$ cat config.mk
export PLATFORM = asap7
export DESIGN_NAME = cu_decimation_mc
export DESIGN_NICKNAME = d
export VERILOG_FILES = /design/src/rtl/cu_decimation_mc.sv
export SDC_FILE = /design/constraint.sdc
export NUM_CORES = 1
export LEC_CHECK = 0
export BUFFER_PORTS_ARGS = -buffer_cell BUFx4_ASAP7_75t_R
export CORE_ASPECT_RATIO = 0.5
export CORE_MARGIN = 1.5
export CORE_UTILIZATION = 51
export CORNER = BC
export CTS_CLUSTER_DIAMETER = 5
export DETAILED_ROUTE_END_ITERATION = 8
export PLACE_DENSITY = 0.72
export SYNTH_ARGS = -nofsm -noshare
export SYNTH_HDL_FRONTEND = slang
export SYNTH_SLANG_ARGS = --single-unit
export TNS_END_PERCENT = 1
$ cat constraint.sdc
# times in ps, capacitances in fF
create_clock -name clk -period 1061 [get_ports clk]
set_clock_uncertainty 10 [all_clocks]
set_input_delay 106.1 -clock clk [delete_from_list [all_inputs] [get_ports clk]]
set_output_delay 106.1 -clock clk [all_outputs]
set_load 2 [all_outputs]
$ cat src/rtl/cu_decimation_mc.sv
// Multi-channel boxcar decimator: averages 2^rate signed samples per channel and
// emits one averaged frame with a single-cycle data_rdy pulse, optional rounding.

module cu_decimation_mc_lane #(
  parameter int DW       = 16,
  parameter int LOG2_MAX = 5,
  parameter int RW       = 3
) (
  input  logic [DW+LOG2_MAX-1:0] acc,
  input  logic [RW-1:0]          r,
  input  logic                   rnd,
  output logic [DW-1:0]          res,
  output logic                   sat
);
  localparam int SW = DW + LOG2_MAX + 1;
  localparam logic signed [SW-1:0] MAXV = {{(LOG2_MAX+2){1'b0}}, {(DW-1){1'b1}}};
  localparam logic signed [SW-1:0] MINV = {{(LOG2_MAX+2){1'b1}}, {(DW-1){1'b0}}};

  logic signed [SW-1:0] bias, sum, v;

  always_comb begin
    bias = '0;
    if (rnd && r != '0) bias = SW'(1) << (r - RW'(1));
    // one guard bit so the rounding bias can never wrap the accumulator
    sum  = $signed({acc[DW+LOG2_MAX-1], acc}) + bias;
    v    = sum >>> r;
    res  = v[DW-1:0];
    sat  = 1'b0;
    if (v > MAXV) begin
      res = MAXV[DW-1:0];
      sat = 1'b1;
    end else if (v < MINV) begin
      res = MINV[DW-1:0];
      sat = 1'b1;
    end
  end
endmodule

module cu_decimation_mc #(
  parameter int DW       = 16,
  parameter int NCH      = 4,
  parameter int LOG2_MAX = 5
) (
  input  logic              clk,
  input  logic              reset,
  input  logic              en,
  input  logic              drdy,
  input  logic [NCH*DW-1:0] datain,
  input  logic [2:0]        rate,
  input  logic              round_en,
  output logic [NCH*DW-1:0] dataout,
  output logic              data_rdy,
  output logic [NCH-1:0]    sat
);
  localparam int AW = DW + LOG2_MAX;
  localparam int RW = $clog2(LOG2_MAX + 1);

  typedef enum logic [1:0] {IDLE, ACC, DUMP} state_t;

  state_t                     state_q, state_d;
  logic [NCH-1:0][AW-1:0]     acc_q, acc_d, ext;
  logic [LOG2_MAX-1:0]        count_q, count_d;
  logic [RW-1:0]              r_lat_q, r_lat_d, rate_c, r_eff;
  logic                       rnd_lat_q, rnd_lat_d;
  logic [NCH-1:0][DW-1:0]     dout_q, dout_d, res;
  logic [NCH-1:0]             sat_q, sat_d, lsat;
  logic                       rdy_q, rdy_d;
  logic                       first, last;
  logic [LOG2_MAX:0]          last_cnt;

  for (genvar k = 0; k < NCH; k++) begin : g_lane
    assign ext[k] = {{LOG2_MAX{datain[k*DW+DW-1]}}, datain[k*DW +: DW]};
    cu_decimation_mc_lane #(.DW(DW), .LOG2_MAX(LOG2_MAX), .RW(RW)) u_lane (
      .acc (acc_q[k]),
      .r   (r_lat_q),
      .rnd (rnd_lat_q),
      .res (res[k]),
      .sat (lsat[k])
    );
  end

  // a sample arriving in DUMP opens the next frame, so the rate is taken fresh there too
  always_comb begin
    rate_c   = (rate > 3'(LOG2_MAX)) ? RW'(LOG2_MAX) : RW'(rate);
    first    = (state_q == DUMP) || (count_q == '0);
    r_eff    = first ? rate_c : r_lat_q;
    last_cnt = ((LOG2_MAX+1)'(1) << r_eff) - (LOG2_MAX+1)'(1);
    last     = ({1'b0, count_q} == last_cnt);
  end

  always_comb begin
    state_d   = state_q;
    acc_d     = acc_q;
    count_d   = count_q;
    r_lat_d   = r_lat_q;
    rnd_lat_d = rnd_lat_q;
    dout_d    = dout_q;
    sat_d     = sat_q;
    rdy_d     = 1'b0;
    if (!en) begin
      state_d = IDLE;
      acc_d   = '0;
      count_d = '0;
    end else begin
      case (state_q)
        IDLE: begin
          state_d = ACC;
          acc_d   = '0;
          count_d = '0;
        end
        default: begin
          if (state_q == DUMP) begin
            dout_d  = res;
            sat_d   = lsat;
            rdy_d   = 1'b1;
            state_d = ACC;
          end
          if (drdy) begin
            for (int k = 0; k < NCH; k++)
              acc_d[k] = first ? ext[k] : acc_q[k] + ext[k];
            if (first) begin
              r_lat_d   = rate_c;
              rnd_lat_d = round_en;
            end
            if (last) begin
              state_d = DUMP;
              count_d = '0;
            end else begin
              count_d = count_q + LOG2_MAX'(1);
            end
          end
        end
      endcase
    end
  end

  always_ff @(posedge clk or negedge reset) begin
    if (!reset) begin
      state_q   <= IDLE;
      acc_q     <= '0;
      count_q   <= '0;
      r_lat_q   <= '0;
      rnd_lat_q <= 1'b0;
      dout_q    <= '0;
      sat_q     <= '0;
      rdy_q     <= 1'b0;
    end else begin
      state_q   <= state_d;
      acc_q     <= acc_d;
      count_q   <= count_d;
      r_lat_q   <= r_lat_d;
      rnd_lat_q <= rnd_lat_d;
      dout_q    <= dout_d;
      sat_q     <= sat_d;
      rdy_q     <= rdy_d;
    end
  end

  assign dataout  = dout_q;
  assign sat      = sat_q;
  assign data_rdy = rdy_q;
endmodule

==> flow_results.xml, run 1 <==
<?xml version="1.0" encoding="UTF-8"?>
<metrics>
  <group name="min_path">
    <metric name="hold_path_class" unit="">flop to flop</metric>
    <metric name="worstHoldPathCells" unit="">1</metric>
  </group>
  <group name="timing">
    <metric name="layout_min_cycle_time" unit="ps">598</metric>
    <metric name="final.setup.tns" unit="ps">0</metric>
    <metric name="hold_violations" unit="">0</metric>
    <metric name="rsz0062_at_grt" unit="">no</metric>
    <metric name="report.final.setup_viol" unit="">0</metric>
    <metric name="max_frequency" unit="MHz">1670</metric>
    <metric name="final_min_period_over_clock_period" unit="%">56.4</metric>
    <metric name="timing.max_slew.rel_slack" unit="%">1.50</metric>
    <metric name="final_max_slew_viol_count" unit="">0</metric>
    <metric name="worst_pin_slew" unit="ps">315</metric>
    <metric name="hold_slack" unit="ps">28.5</metric>
  </group>
  <group name="floorplanning">
    <metric name="die_area" unit="µm²">721</metric>
    <metric name="core" unit="µm²">551</metric>
    <metric name="initial_core_util" unit="%">51.9</metric>
    <metric name="chipWidth" unit="µm">36.5</metric>
    <metric name="number_of_placement_rows" unit="">61</metric>
    <metric name="floorplan.io_pins" unit="">141</metric>
    <metric name="die-height" unit="µm">19.8</metric>
  </group>
  <group name="clock_tree">
    <metric name="cts.root.buffer_cell" unit="">BUFx8_ASAP7_75t_R</metric>
    <metric name="tritoncts_clock_tree" unit="">done</metric>
    <metric name="cts_bufs_inserted" unit="">17</metric>
    <metric name="post_cts_resize_count" unit="">0</metric>
    <metric name="cts-htree-levels" unit="">4</metric>
    <metric name="clk-insertion-delay-late" unit="ps">70</metric>
    <metric name="postCtsSetupRepairBufs" unit="">0</metric>
    <metric name="cts.sink_count" unit="">164</metric>
    <metric name="cts_hold_buffers" unit="">0</metric>
    <metric name="clockBufferDepth" unit="">2</metric>
    <metric name="clkSlewWorstSetupHoldPaths" unit="ps">13</metric>
  </group>
  <group name="final_layout">
    <metric name="n_fill_cell" unit="">3047</metric>
    <metric name="area_of_combinational_cells_with_multiple_inputs" unit="µm²">199</metric>
    <metric name="final_cell_area" unit="µm²">307</metric>
    <metric name="layout-drive-gt1-share" unit="%">33.3</metric>
    <metric name="seqCellArea" unit="µm²">62.2</metric>
    <metric name="fin_nets" unit="">2608</metric>
    <metric name="area.growth.synth_to_final" unit="%">7.30</metric>
    <metric name="n_antenna_cell" unit="">0</metric>
  </group>
  <group name="synthesis">
    <metric name="synth_seq_cells" unit="">164</metric>
    <metric name="ys_types" unit="">47</metric>
    <metric name="ys_dominant_reg_cell" unit="">DFFASRHQNx1_ASAP7_75t_R</metric>
    <metric name="synth_async_sr_flop_share" unit="%">100</metric>
    <metric name="synth_area_per_cell" unit="µm²">0.120</metric>
    <metric name="synth_seq_area_share" unit="%">21.7</metric>
    <metric name="synth.cell_area" unit="µm²">286</metric>
    <metric name="synth_cells" unit="">2381</metric>
    <metric name="synth_warnings" unit="">1</metric>
  </group>
  <group name="routing">
    <metric name="total_number_of_vias" unit="">23800</metric>
    <metric name="detail_route.wirelength.m2" unit="mm">2.97</metric>
    <metric name="dr.first_iter.drc_count" unit="">772</metric>
    <metric name="route.detailed.drc" unit="">0</metric>
    <metric name="m3RoutedLength" unit="mm">2.98</metric>
    <metric name="dr_wl_m4" unit="mm">1.29</metric>
    <metric name="top_signal_layer_used" unit="">M6</metric>
    <metric name="route.detailed.wl_per_inst" unit="µm">2.76</metric>
    <metric name="post_drt_via_cell_ratio" unit="">8.83</metric>
    <metric name="postRouteWirelength" unit="mm">7.44</metric>
    <metric name="ant_nets" unit="">0</metric>
    <metric name="detailedRoute.firstPassIterationCount" unit="">4</metric>
  </group>
  <group name="setup_path">
    <metric name="worst_ep_arrival_time" unit="ps">635</metric>
    <metric name="worstSetupEndpointType" unit="">flop</metric>
    <metric name="critical_path.max_fanout" unit="">126</metric>
    <metric name="worst-setup-path-type" unit="">flop to flop</metric>
    <metric name="startpoint_type" unit="">flop</metric>
    <metric name="worst-r2r-cell-count" unit="">15</metric>
    <metric name="cp_data_required_time" unit="ps">1097</metric>
  </group>
  <group name="placement">
    <metric name="gp_congestion" unit="">0.616</metric>
    <metric name="place_area" unit="µm²">299</metric>
    <metric name="port-buffer-count" unit="">140</metric>
    <metric name="dpl.hpwl" unit="mm">5.60</metric>
  </group>
  <group name="global_route">
    <metric name="grt_pass1_vias" unit="">19800</metric>
    <metric name="grt-ovfl-total" unit="">0</metric>
    <metric name="grt_use_total" unit="%">12.0</metric>
    <metric name="grt_start_max_net_pins" unit="">127</metric>
    <metric name="grt_pass1_wl" unit="mm">11.1</metric>
  </group>
  <group name="power_and_ir_drop">
    <metric name="power_leakage" unit="µW">0.193</metric>
    <metric name="irDropWorstVdd" unit="µV">1800</metric>
    <metric name="p_per_area" unit="mW/mm²">3730</metric>
  </group>
  <group name="outcome">
    <metric name="outcome" unit="">complete, no violations</metric>
  </group>
  <group name="flow_run">
    <metric name="max_cap_viol_count" unit="">0</metric>
  </group>
</metrics>
[cell usage in the layout (no fill, tap or decap), drive strengths merged, types with 66 or more instances in the layout]
| master | count |
|---|---|
| OA211 | 80 |
| AND2 | 151 |
| AO22 | 66 |
| NAND2 | 154 |
| OR2 | 88 |
| INV | 249 |
| OR3 | 134 |
| AO21 | 248 |
| TIEHI | 164 |
| NOR2 | 89 |
| XNOR2 | 138 |
| DFFASRHQN | 164 |
| AND3 | 69 |
| OA21 | 83 |
| AO221 | 71 |
| BUF | 171 |
[metrics by stage]
stage,util (%),cells,power (µW),setup slack (ps)
after floorplan,-,2544,746,593
after global placement,54.2,2659,847,496
after detailed placement,54.2,2659,852,488
after CTS,55.7,2691,1140,489
after global routing,55.7,2691,1180,447
final,55.7,2691,1150,463
[cells by family (layout without fill, tap and decap cells)]
kind of cell	after synthesis	in the layout	share of synthesized area, %
other	1	164	0.0153
flip-flops	164	164	21.7
XOR/XNOR	159	159	8.90
AO/OA/AOI/OAI	807	807	33.8
buffers and inverters	431	425	8.74
adder cells (fa/ha/maj)	48	48	2.48
AND/OR/NAND/NOR	771	771	24.3
[area by class of cell]
class                           instances  share of cell area, %
Sequential cell                       164                   20.2
Inverter                              241                   3.45
Timing Repair Buffer                  152                   5.07
Tie cell                              164                   2.33
Multi-Input combinational cell       1785                   64.8
Clock buffer                           19                   1.88
Tap cell                              153                   1.45
Clock inverter                         13                  0.769
[flip-flops by register name (all words and copies together) (netlist names)]
name	count
acc_q	84
count_q	5
data_rdy	1
dataout	64
r_lat_q	3
rnd_lat_q	1
sat	4
state_q	2
[where the power goes]
part	internal [µW]	switching (µW)	total, µW
sequential	217	36.2	253
clock	168	120	288
combinational	295	311	606
[final timing paths]
kind / start / slack (ps) / endpoint
worst max-delay path: r_lat_q[1]$_DFFE_PN0P_ / 463 / dataout[22]$_DFFE_PN0P_
worst min-delay path: dataout[58]$_DFFE_PN0P_ / 29 / dataout[58]$_DFFE_PN0P_
worst max register to register: r_lat_q[1]$_DFFE_PN0P_ / 463 / dataout[22]$_DFFE_PN0P_
worst min register to register: dataout[58]$_DFFE_PN0P_ / 29 / dataout[58]$_DFFE_PN0P_
max in group asynchronous: reset / 854 / sat[3]$_DFFE_PN0P_
min in group asynchronous: reset / 50 / acc_q[8]$_DFFE_PN0P_
[Yosys cell counts (9+ instances only)]
master,n,area [µm²]
AOI21x1_ASAP7_75t_R,43,5.02
OR5x1_ASAP7_75t_R,14,1.63
AO222x2_ASAP7_75t_R,13,2.27
NOR2x1_ASAP7_75t_R,89,7.79
OA21x2_ASAP7_75t_R,83,8.47
OR2x2_ASAP7_75t_R,88,7.70
OAI22x1_ASAP7_75t_R,16,2.33
OR4x1_ASAP7_75t_R,37,3.78
AO21x1_ASAP7_75t_R,248,21.7
AO32x1_ASAP7_75t_R,25,2.92
DFFASRHQNx1_ASAP7_75t_R,164,62.2
AND4x1_ASAP7_75t_R,20,2.04
AO22x1_ASAP7_75t_R,66,8.66
OA31x2_ASAP7_75t_R,12,2.62
AND2x2_ASAP7_75t_R,150,13.1
XOR2x2_ASAP7_75t_R,21,3.37
AO221x1_ASAP7_75t_R,71,10.4
FAx1_ASAP7_75t_R,11,2.25
MAJx2_ASAP7_75t_R,37,4.86
NAND2x1_ASAP7_75t_R,154,13.5
INVx1_ASAP7_75t_R,240,10.5
AOI211x1_ASAP7_75t_R,24,4.20
AOI22x1_ASAP7_75t_R,53,7.73
OR3x1_ASAP7_75t_R,132,11.5
OAI21x1_ASAP7_75t_R,39,4.55
XNOR2x2_ASAP7_75t_R,138,22.1
OA211x2_ASAP7_75t_R,80,9.33
BUFx3_ASAP7_75t_R,9,0.787
AND3x1_ASAP7_75t_R,69,6.04
BUFx2_ASAP7_75t_R,174,12.7
[critical path: stages, from the launching register on]
cell and delay, ps:
DFFASRHQNx1_ASAP7_75t_R 43, BUFx6f_ASAP7_75t_R 25, AND2x2_ASAP7_75t_R 47, AND3x1_ASAP7_75t_R 25
FAx1_ASAP7_75t_R 19, OR3x1_ASAP7_75t_R 26, AO221x1_ASAP7_75t_R 26, AO221x1_ASAP7_75t_R 24
NAND2x1_ASAP7_75t_R 11, XNOR2x2_ASAP7_75t_R 30, OA211x2_ASAP7_75t_R 24, AO21x1_ASAP7_75t_R 20
AO21x1_ASAP7_75t_R 21, NAND3x1_ASAP7_75t_R 15, AOI221x1_ASAP7_75t_R 92, AOI22x1_ASAP7_75t_R 30
[metal layers]
metal  up-vias  track usage, %
M6           0           0.157
M4         161            5.71
M3        1930            19.4
M5          10            2.17
M2       13100            32.0
M7           -               0
M1        8588               -
Note: power is estimated with default switching activity, not from simulation.
==> inputs of run 2 (changes only) <==
- clock period: 1061 -> 560 ps (I/O delays scaled with it)
==> flow_results.xml, run 2 (same netlist as run 1, synthesis figures left out) <==
<?xml version="1.0" encoding="UTF-8"?>
<metrics>
  <group name="timing">
    <metric name="final_max_slew_viol_count" unit="">30</metric>
    <metric name="layout_min_cycle_time" unit="ps">519</metric>
    <metric name="final_min_period_over_clock_period" unit="%">92.7</metric>
    <metric name="worst_pin_slew" unit="ps">335</metric>
    <metric name="report.final.setup_viol" unit="">0</metric>
    <metric name="timing.max_slew.rel_slack" unit="%">-4.58</metric>
    <metric name="max_frequency" unit="MHz">1930</metric>
    <metric name="final.setup.tns" unit="ps">0</metric>
    <metric name="rsz0062_at_grt" unit="">no</metric>
    <metric name="hold_violations" unit="">0</metric>
  </group>
  <group name="final_layout">
    <metric name="final_cell_mix" unit="">247 x AO21x1_ASAP7_75t_R, 238 x INVx1_ASAP7_75t_R, 164 x DFFASRHQNx1_ASAP7_75t_R, 164 x TIEHIx1_ASAP7_75t_R, 154 x NAND2x1_ASAP7_75t_R</metric>
    <metric name="fin_nets" unit="">2619</metric>
    <metric name="area.growth.synth_to_final" unit="%">7.54</metric>
    <metric name="n_fill_cell" unit="">3005</metric>
    <metric name="largest_register" unit="">acc_q</metric>
    <metric name="mostFrequentLayoutCell" unit="">AO21x1_ASAP7_75t_R</metric>
    <metric name="largest_reg_flops" unit="">84</metric>
    <metric name="postLayoutCoreUtil" unit="%">55.8</metric>
    <metric name="layout-drive-gt1-share" unit="%">33.5</metric>
    <metric name="n_antenna_cell" unit="">0</metric>
  </group>
  <group name="global_route">
    <metric name="grt_pass1_vias" unit="">19900</metric>
    <metric name="grtUsagem4" unit="%">5.81</metric>
    <metric name="grt_use_total" unit="%">12.2</metric>
    <metric name="grt-ovfl-total" unit="">0</metric>
    <metric name="top_usage_layer" unit="">M2</metric>
    <metric name="grt_start_max_net_pins" unit="">107</metric>
    <metric name="grt_pass1_wl" unit="mm">11.2</metric>
    <metric name="grt_use_m2" unit="%">32.1</metric>
    <metric name="grt_util_m3" unit="%">20.4</metric>
  </group>
  <group name="floorplanning">
    <metric name="initial_core_util" unit="%">51.9</metric>
    <metric name="core" unit="µm²">551</metric>
    <metric name="die_area" unit="µm²">721</metric>
    <metric name="die-height" unit="µm">19.8</metric>
    <metric name="chipWidth" unit="µm">36.5</metric>
    <metric name="number_of_placement_rows" unit="">61</metric>
    <metric name="floorplan.io_pins" unit="">141</metric>
  </group>
  <group name="routing">
    <metric name="postRouteWirelength" unit="mm">7.53</metric>
    <metric name="dr.first_iter.drc_count" unit="">751</metric>
    <metric name="route.detailed.wl_per_inst" unit="µm">2.79</metric>
    <metric name="detailedRoute.firstPassIterationCount" unit="">5</metric>
    <metric name="ant_nets" unit="">0</metric>
    <metric name="post_drt_via_cell_ratio" unit="">8.81</metric>
    <metric name="route.detailed.drc" unit="">0</metric>
    <metric name="total_number_of_vias" unit="">23800</metric>
  </group>
  <group name="flow_run">
    <metric name="max_cap_viol_count" unit="">0</metric>
  </group>
  <group name="setup_path">
    <metric name="startpoint_type" unit="">flop</metric>
    <metric name="critical_path.max_fanout" unit="">97</metric>
    <metric name="worstSetupEndpointType" unit="">flop</metric>
    <metric name="worst_ep_arrival_time" unit="ps">553</metric>
    <metric name="cp_data_required_time" unit="ps">594</metric>
    <metric name="worst-setup-path-type" unit="">flop to flop</metric>
  </group>
  <group name="outcome">
    <metric name="violated_checks" unit="">max-slew violations</metric>
    <metric name="outcome" unit="">complete, but fails checks</metric>
  </group>
  <group name="clock_tree">
    <metric name="clkSlewWorstSetupHoldPaths" unit="ps">12</metric>
    <metric name="post_cts_resize_count" unit="">0</metric>
    <metric name="tritoncts_clock_tree" unit="">done</metric>
    <metric name="clockBufferDepth" unit="">2</metric>
    <metric name="cts.sink_count" unit="">164</metric>
    <metric name="postCtsSetupRepairBufs" unit="">0</metric>
    <metric name="cts_bufs_inserted" unit="">17</metric>
    <metric name="cts.root.buffer_cell" unit="">BUFx8_ASAP7_75t_R</metric>
    <metric name="cts-htree-levels" unit="">4</metric>
    <metric name="clk-insertion-delay-late" unit="ps">64</metric>
    <metric name="cts_hold_buffers" unit="">2</metric>
  </group>
  <group name="power_and_ir_drop">
    <metric name="power_leakage" unit="µW">0.194</metric>
    <metric name="irDropWorstVdd" unit="µV">3210</metric>
    <metric name="p_per_area" unit="mW/mm²">7060</metric>
  </group>
  <group name="placement">
    <metric name="dpl.hpwl" unit="mm">5.61</metric>
    <metric name="port-buffer-count" unit="">140</metric>
    <metric name="gp_congestion" unit="">0.637</metric>
  </group>
  <group name="min_path">
    <metric name="hold_path_class" unit="">input pin to asynchronous set/reset pin</metric>
  </group>
</metrics>
==> run 2: layer usage <==
metal	part of all wire (%)	wire length, µm
M6	0.040	3
M4	18	1330
M3	41	3100
M7	0	0
M5	1.9	142
M2	39	2960
==> run 2: path summary, 6_finish.rpt <==
| check | startpoint | endpoint | cells past startpoint | slack [ps] |
|---|---|---|---|---|
| max | r_lat_q[0]$_DFFE_PN0P_ | dataout[25]$_DFFE_PN0P_ | 15 | 41 |
| min in group clk | rate[2] | r_lat_q[2]$_DFFE_PN0P_ | 2 | 5 |
| min reg2reg | dataout[60]$_DFFE_PN0P_ | dataout[60]$_DFFE_PN0P_ | 1 | 29 |
| max in group asynchronous | reset | dataout[61]$_DFFE_PN0P_ | 2 | 399 |
| max reg2reg | r_lat_q[0]$_DFFE_PN0P_ | dataout[25]$_DFFE_PN0P_ | 15 | 41 |
| min | reset | acc_q[9]$_DFFE_PN0P_ | 1 | 3 |
==> run 2: cell type report <==
type / instances / area [µm²] / share of cell area [%]
clock buffers: 22 / 5.99 / 1.95
clock inverters: 10 / 1.68 / 0.544
inverters: 241 / 10.6 / 3.44
multi-input cells: 1785 / 199 / 64.7
flip-flops and latches: 164 / 62.2 / 20.2
well taps: 153 / 4.46 / 1.45
tie cells: 164 / 7.17 / 2.33
repair buffers: 163 / 16.7 / 5.44
==> run 2: power breakdown <==
part / switching [µW] / internal (µW) / leakage (µW) / total (µW)
clock: 223 / 318 / 0.00679 / 541
combinational: 596 / 560 / 0.169 / 1160
sequential: 67.0 / 411 / 0.0184 / 478
==> run 2: worst max-delay path: stages, from the launching register on <==
cell and delay [ps]:
DFFASRHQNx1_ASAP7_75t_R 77, INVx2_ASAP7_75t_R 13, BUFx6f_ASAP7_75t_R 37, OR3x2_ASAP7_75t_R 58
AND2x4_ASAP7_75t_R 22, MAJx2_ASAP7_75t_R 28, OR5x1_ASAP7_75t_R 46, OA211x2_ASAP7_75t_R 28
AO21x1_ASAP7_75t_R 21, AO21x1_ASAP7_75t_R 18, AO21x1_ASAP7_75t_R 18, AO21x1_ASAP7_75t_R 22
NAND3x1_ASAP7_75t_R 15, AOI221x1_ASAP7_75t_R 15, BUFx3_ASAP7_75t_R 33, AOI22x1_ASAP7_75t_R 17
==> run 2: metrics by stage <==
| step | setup slack (ps) | power (µW) | area (µm²) | std cells | hold slack (ps) |
|---|---|---|---|---|---|
| 2_1_floorplan | 111 | 1410 | 293 | 2544 | 27.2 |
| 3_3_place_gp | 57.5 | 1610 | 300 | 2667 | 28.3 |
| 3_5_place_dp | 53.6 | 1620 | 300 | 2668 | 28.3 |
| 4_1_cts | 49.3 | 2160 | 308 | 2702 | 0.988 |
| 5_1_grt | 28.0 | 2240 | 308 | 2702 | 3.77 |
| 6_report | 40.8 | 2180 | 308 | 2702 | 2.53 |
==> inputs of run 3 (changes only) <==
- CORE_ASPECT_RATIO: 0.5 -> 1.5
==> flow_results.xml, run 3 (same netlist as run 1, synthesis figures left out) <==
<?xml version="1.0" encoding="UTF-8"?>
<metrics>
  <group name="global_route">
    <metric name="grt_start_max_net_pins" unit="">104</metric>
    <metric name="grt_pass1_wl" unit="mm">10.7</metric>
    <metric name="grt_pass1_vias" unit="">20200</metric>
    <metric name="grt-ovfl-total" unit="">0</metric>
    <metric name="grt_use_total" unit="%">11.3</metric>
  </group>
  <group name="setup_path">
    <metric name="critical_path.max_fanout" unit="">30</metric>
    <metric name="startpoint_type" unit="">flop</metric>
    <metric name="worstSetupEndpointType" unit="">flop</metric>
    <metric name="worst_ep_arrival_time" unit="ps">543</metric>
    <metric name="cp_data_required_time" unit="ps">593</metric>
    <metric name="worst-setup-path-type" unit="">flop to flop</metric>
  </group>
  <group name="routing">
    <metric name="postRouteWirelength" unit="mm">6.95</metric>
    <metric name="route.detailed.drc" unit="">0</metric>
    <metric name="ant_nets" unit="">0</metric>
    <metric name="dr.first_iter.drc_count" unit="">717</metric>
    <metric name="total_number_of_vias" unit="">23100</metric>
    <metric name="post_drt_via_cell_ratio" unit="">8.36</metric>
    <metric name="route.detailed.wl_per_inst" unit="µm">2.51</metric>
    <metric name="detailedRoute.firstPassIterationCount" unit="">5</metric>
  </group>
  <group name="timing">
    <metric name="timing.max_slew.rel_slack" unit="%">37.2</metric>
    <metric name="worst_pin_slew" unit="ps">201</metric>
    <metric name="final_min_period_over_clock_period" unit="%">91.2</metric>
    <metric name="max_frequency" unit="MHz">1960</metric>
    <metric name="report.final.setup_viol" unit="">0</metric>
    <metric name="final_max_slew_viol_count" unit="">0</metric>
    <metric name="rsz0062_at_grt" unit="">no</metric>
    <metric name="hold_violations" unit="">0</metric>
    <metric name="layout_min_cycle_time" unit="ps">511</metric>
    <metric name="final.setup.tns" unit="ps">0</metric>
  </group>
  <group name="placement">
    <metric name="dpl.hpwl" unit="mm">5.36</metric>
    <metric name="port-buffer-count" unit="">140</metric>
    <metric name="gp_congestion" unit="">0.593</metric>
  </group>
  <group name="clock_tree">
    <metric name="cts_bufs_inserted" unit="">17</metric>
    <metric name="clockBufferDepth" unit="">2</metric>
    <metric name="cts.sink_count" unit="">164</metric>
    <metric name="clkSlewWorstSetupHoldPaths" unit="ps">12</metric>
    <metric name="cts-htree-levels" unit="">4</metric>
    <metric name="cts.root.buffer_cell" unit="">BUFx8_ASAP7_75t_R</metric>
    <metric name="postCtsSetupRepairBufs" unit="">0</metric>
    <metric name="clk-insertion-delay-late" unit="ps">63</metric>
    <metric name="tritoncts_clock_tree" unit="">done</metric>
  </group>
  <group name="final_layout">
    <metric name="largest_register" unit="">acc_q</metric>
    <metric name="postLayoutCoreUtil" unit="%">55.3</metric>
    <metric name="area.growth.synth_to_final" unit="%">7.94</metric>
    <metric name="n_fill_cell" unit="">3090</metric>
    <metric name="layout-drive-gt1-share" unit="%">33.6</metric>
    <metric name="fin_nets" unit="">2623</metric>
    <metric name="final_cell_mix" unit="">247 x AO21x1_ASAP7_75t_R, 238 x INVx1_ASAP7_75t_R, 164 x DFFASRHQNx1_ASAP7_75t_R, 164 x TIEHIx1_ASAP7_75t_R, 154 x NAND2x1_ASAP7_75t_R</metric>
    <metric name="area_of_combinational_cells_with_multiple_inputs" unit="µm²">199</metric>
    <metric name="mostFrequentLayoutCell" unit="">AO21x1_ASAP7_75t_R</metric>
    <metric name="n_antenna_cell" unit="">0</metric>
    <metric name="largest_reg_flops" unit="">84</metric>
    <metric name="seqCellArea" unit="µm²">62.2</metric>
  </group>
  <group name="floorplanning">
    <metric name="initial_core_util" unit="%">51.3</metric>
    <metric name="core" unit="µm²">559</metric>
    <metric name="die-height" unit="µm">32.0</metric>
    <metric name="floorplan.io_pins" unit="">141</metric>
    <metric name="number_of_placement_rows" unit="">107</metric>
    <metric name="die_area" unit="µm²">716</metric>
    <metric name="chipWidth" unit="µm">22.3</metric>
  </group>
  <group name="power_and_ir_drop">
    <metric name="power_leakage" unit="µW">0.194</metric>
    <metric name="irDropWorstVdd" unit="µV">4120</metric>
    <metric name="sw_frac_of_total" unit="%">39.8</metric>
    <metric name="pwr-share-clk" unit="%">24.2</metric>
    <metric name="p_seq_share" unit="%">22.4</metric>
    <metric name="comb_power_share" unit="%">53.4</metric>
    <metric name="switchingPower" unit="µW">840</metric>
    <metric name="p_per_area" unit="mW/mm²">6830</metric>
    <metric name="p_int" unit="µW">1270</metric>
  </group>
  <group name="min_path">
    <metric name="hold_path_class" unit="">input pin to asynchronous set/reset pin</metric>
  </group>
  <group name="flow_run">
    <metric name="max_cap_viol_count" unit="">0</metric>
  </group>
  <group name="outcome">
    <metric name="outcome" unit="">complete, no violations</metric>
  </group>
</metrics>
run 3: critical path: stages, from the launching register on:
cell,delay [ps]
DFFASRHQNx1_ASAP7_75t_R,46
BUFx3_ASAP7_75t_R,36
OR2x2_ASAP7_75t_R,38
OR3x2_ASAP7_75t_R,36
AO221x1_ASAP7_75t_R,35
AOI211x1_ASAP7_75t_R,19
OA211x2_ASAP7_75t_R,38
AND5x1_ASAP7_75t_R,38
XNOR2x2_ASAP7_75t_R,24
NAND2x1_ASAP7_75t_R,9
AND3x1_ASAP7_75t_R,20
AO32x1_ASAP7_75t_R,23
AO21x1_ASAP7_75t_R,15
AO32x1_ASAP7_75t_R,65
AOI22x1_ASAP7_75t_R,23
run 3: timing repair:
| item | 4_1_cts | 5_1_grt |
|---|---|---|
| endpoints found under the hold margin | 33 | 0 |
| endpoints found under the setup margin | 0 | 0 |
| hold buffers | 3 | 0 |
| gates resized for setup | 0 | 0 |
run 3: final timing paths:
kind / startpoint / endpoint / slack [ps] / cells after the start
setup / recovery: r_lat_q[0]$_DFFE_PN0P_ / dataout[32]$_DFFE_PN0P_ / 49 / 14
hold / removal: reset / dataout[56]$_DFFE_PN0P_ / 1 / 2
setup reg to reg: r_lat_q[0]$_DFFE_PN0P_ / dataout[32]$_DFFE_PN0P_ / 49 / 14
hold reg to reg: dataout[55]$_DFFE_PN0P_ / dataout[55]$_DFFE_PN0P_ / 29 / 1
max in group asynchronous: reset / acc_q[48]$_DFFE_PN0P_ / 423 / 3
min in group clk: rate[2] / r_lat_q[2]$_DFFE_PN0P_ / 6 / 2
run 3: cell type report:
| cell class | instances | share of cell area [%] |
|---|---|---|
| tap | 214 | 2.02 |
| timing repair buffer | 167 | 5.54 |
| multi-input combinational | 1785 | 64.4 |
| clock buffer | 23 | 1.94 |
| clock inverter | 8 | 0.203 |
| tie | 164 | 2.32 |
| sequential | 164 | 20.1 |
| inverter | 241 | 3.42 |
run 3: through the flow:
| step | total power (µW) | worst slack, ps | instances | instance area (µm²) | hold slack, ps |
|---|---|---|---|---|---|
| 2_1_floorplan | 1410 | 111 | 2544 | 293 | 27.2 |
| 3_3_place_gp | 1590 | 67.2 | 2731 | 302 | 28.4 |
| 3_5_place_dp | 1600 | 63.5 | 2732 | 302 | 28.7 |
| 4_1_cts | 2110 | 56.6 | 2766 | 309 | 0.00797 |
| 5_1_grt | 2180 | 38.9 | 2766 | 309 | 1.18 |
| 6_report | 2110 | 49.4 | 2766 | 309 | 1.10 |
run 3: per-layer routing:
| layer | vias up | GRT usage, % | part of all wire, % | wire length [µm] |
|---|---|---|---|---|
| M7 | - | 0 | 0 | 0 |
| M6 | 0 | 0 | 0 | 0 |
| M1 | 8618 | - | - | - |
| M5 | 0 | 2.09 | 2.0 | 137 |
| M4 | 127 | 2.67 | 11 | 757 |
| M3 | 1600 | 23.3 | 50 | 3470 |
| M2 | 12800 | 26.7 | 37 | 2590 |
run 3: power by group through the flow:
stage / combinational (µW) / clock [µW] / sequential, µW
floorplan: 960 / 0 / 454
global placement: 1110 / 0 / 477
detailed placement: 1120 / 0 / 479
CTS: 1120 / 518 / 472
global route: 1170 / 529 / 476
finish: 1130 / 511 / 472
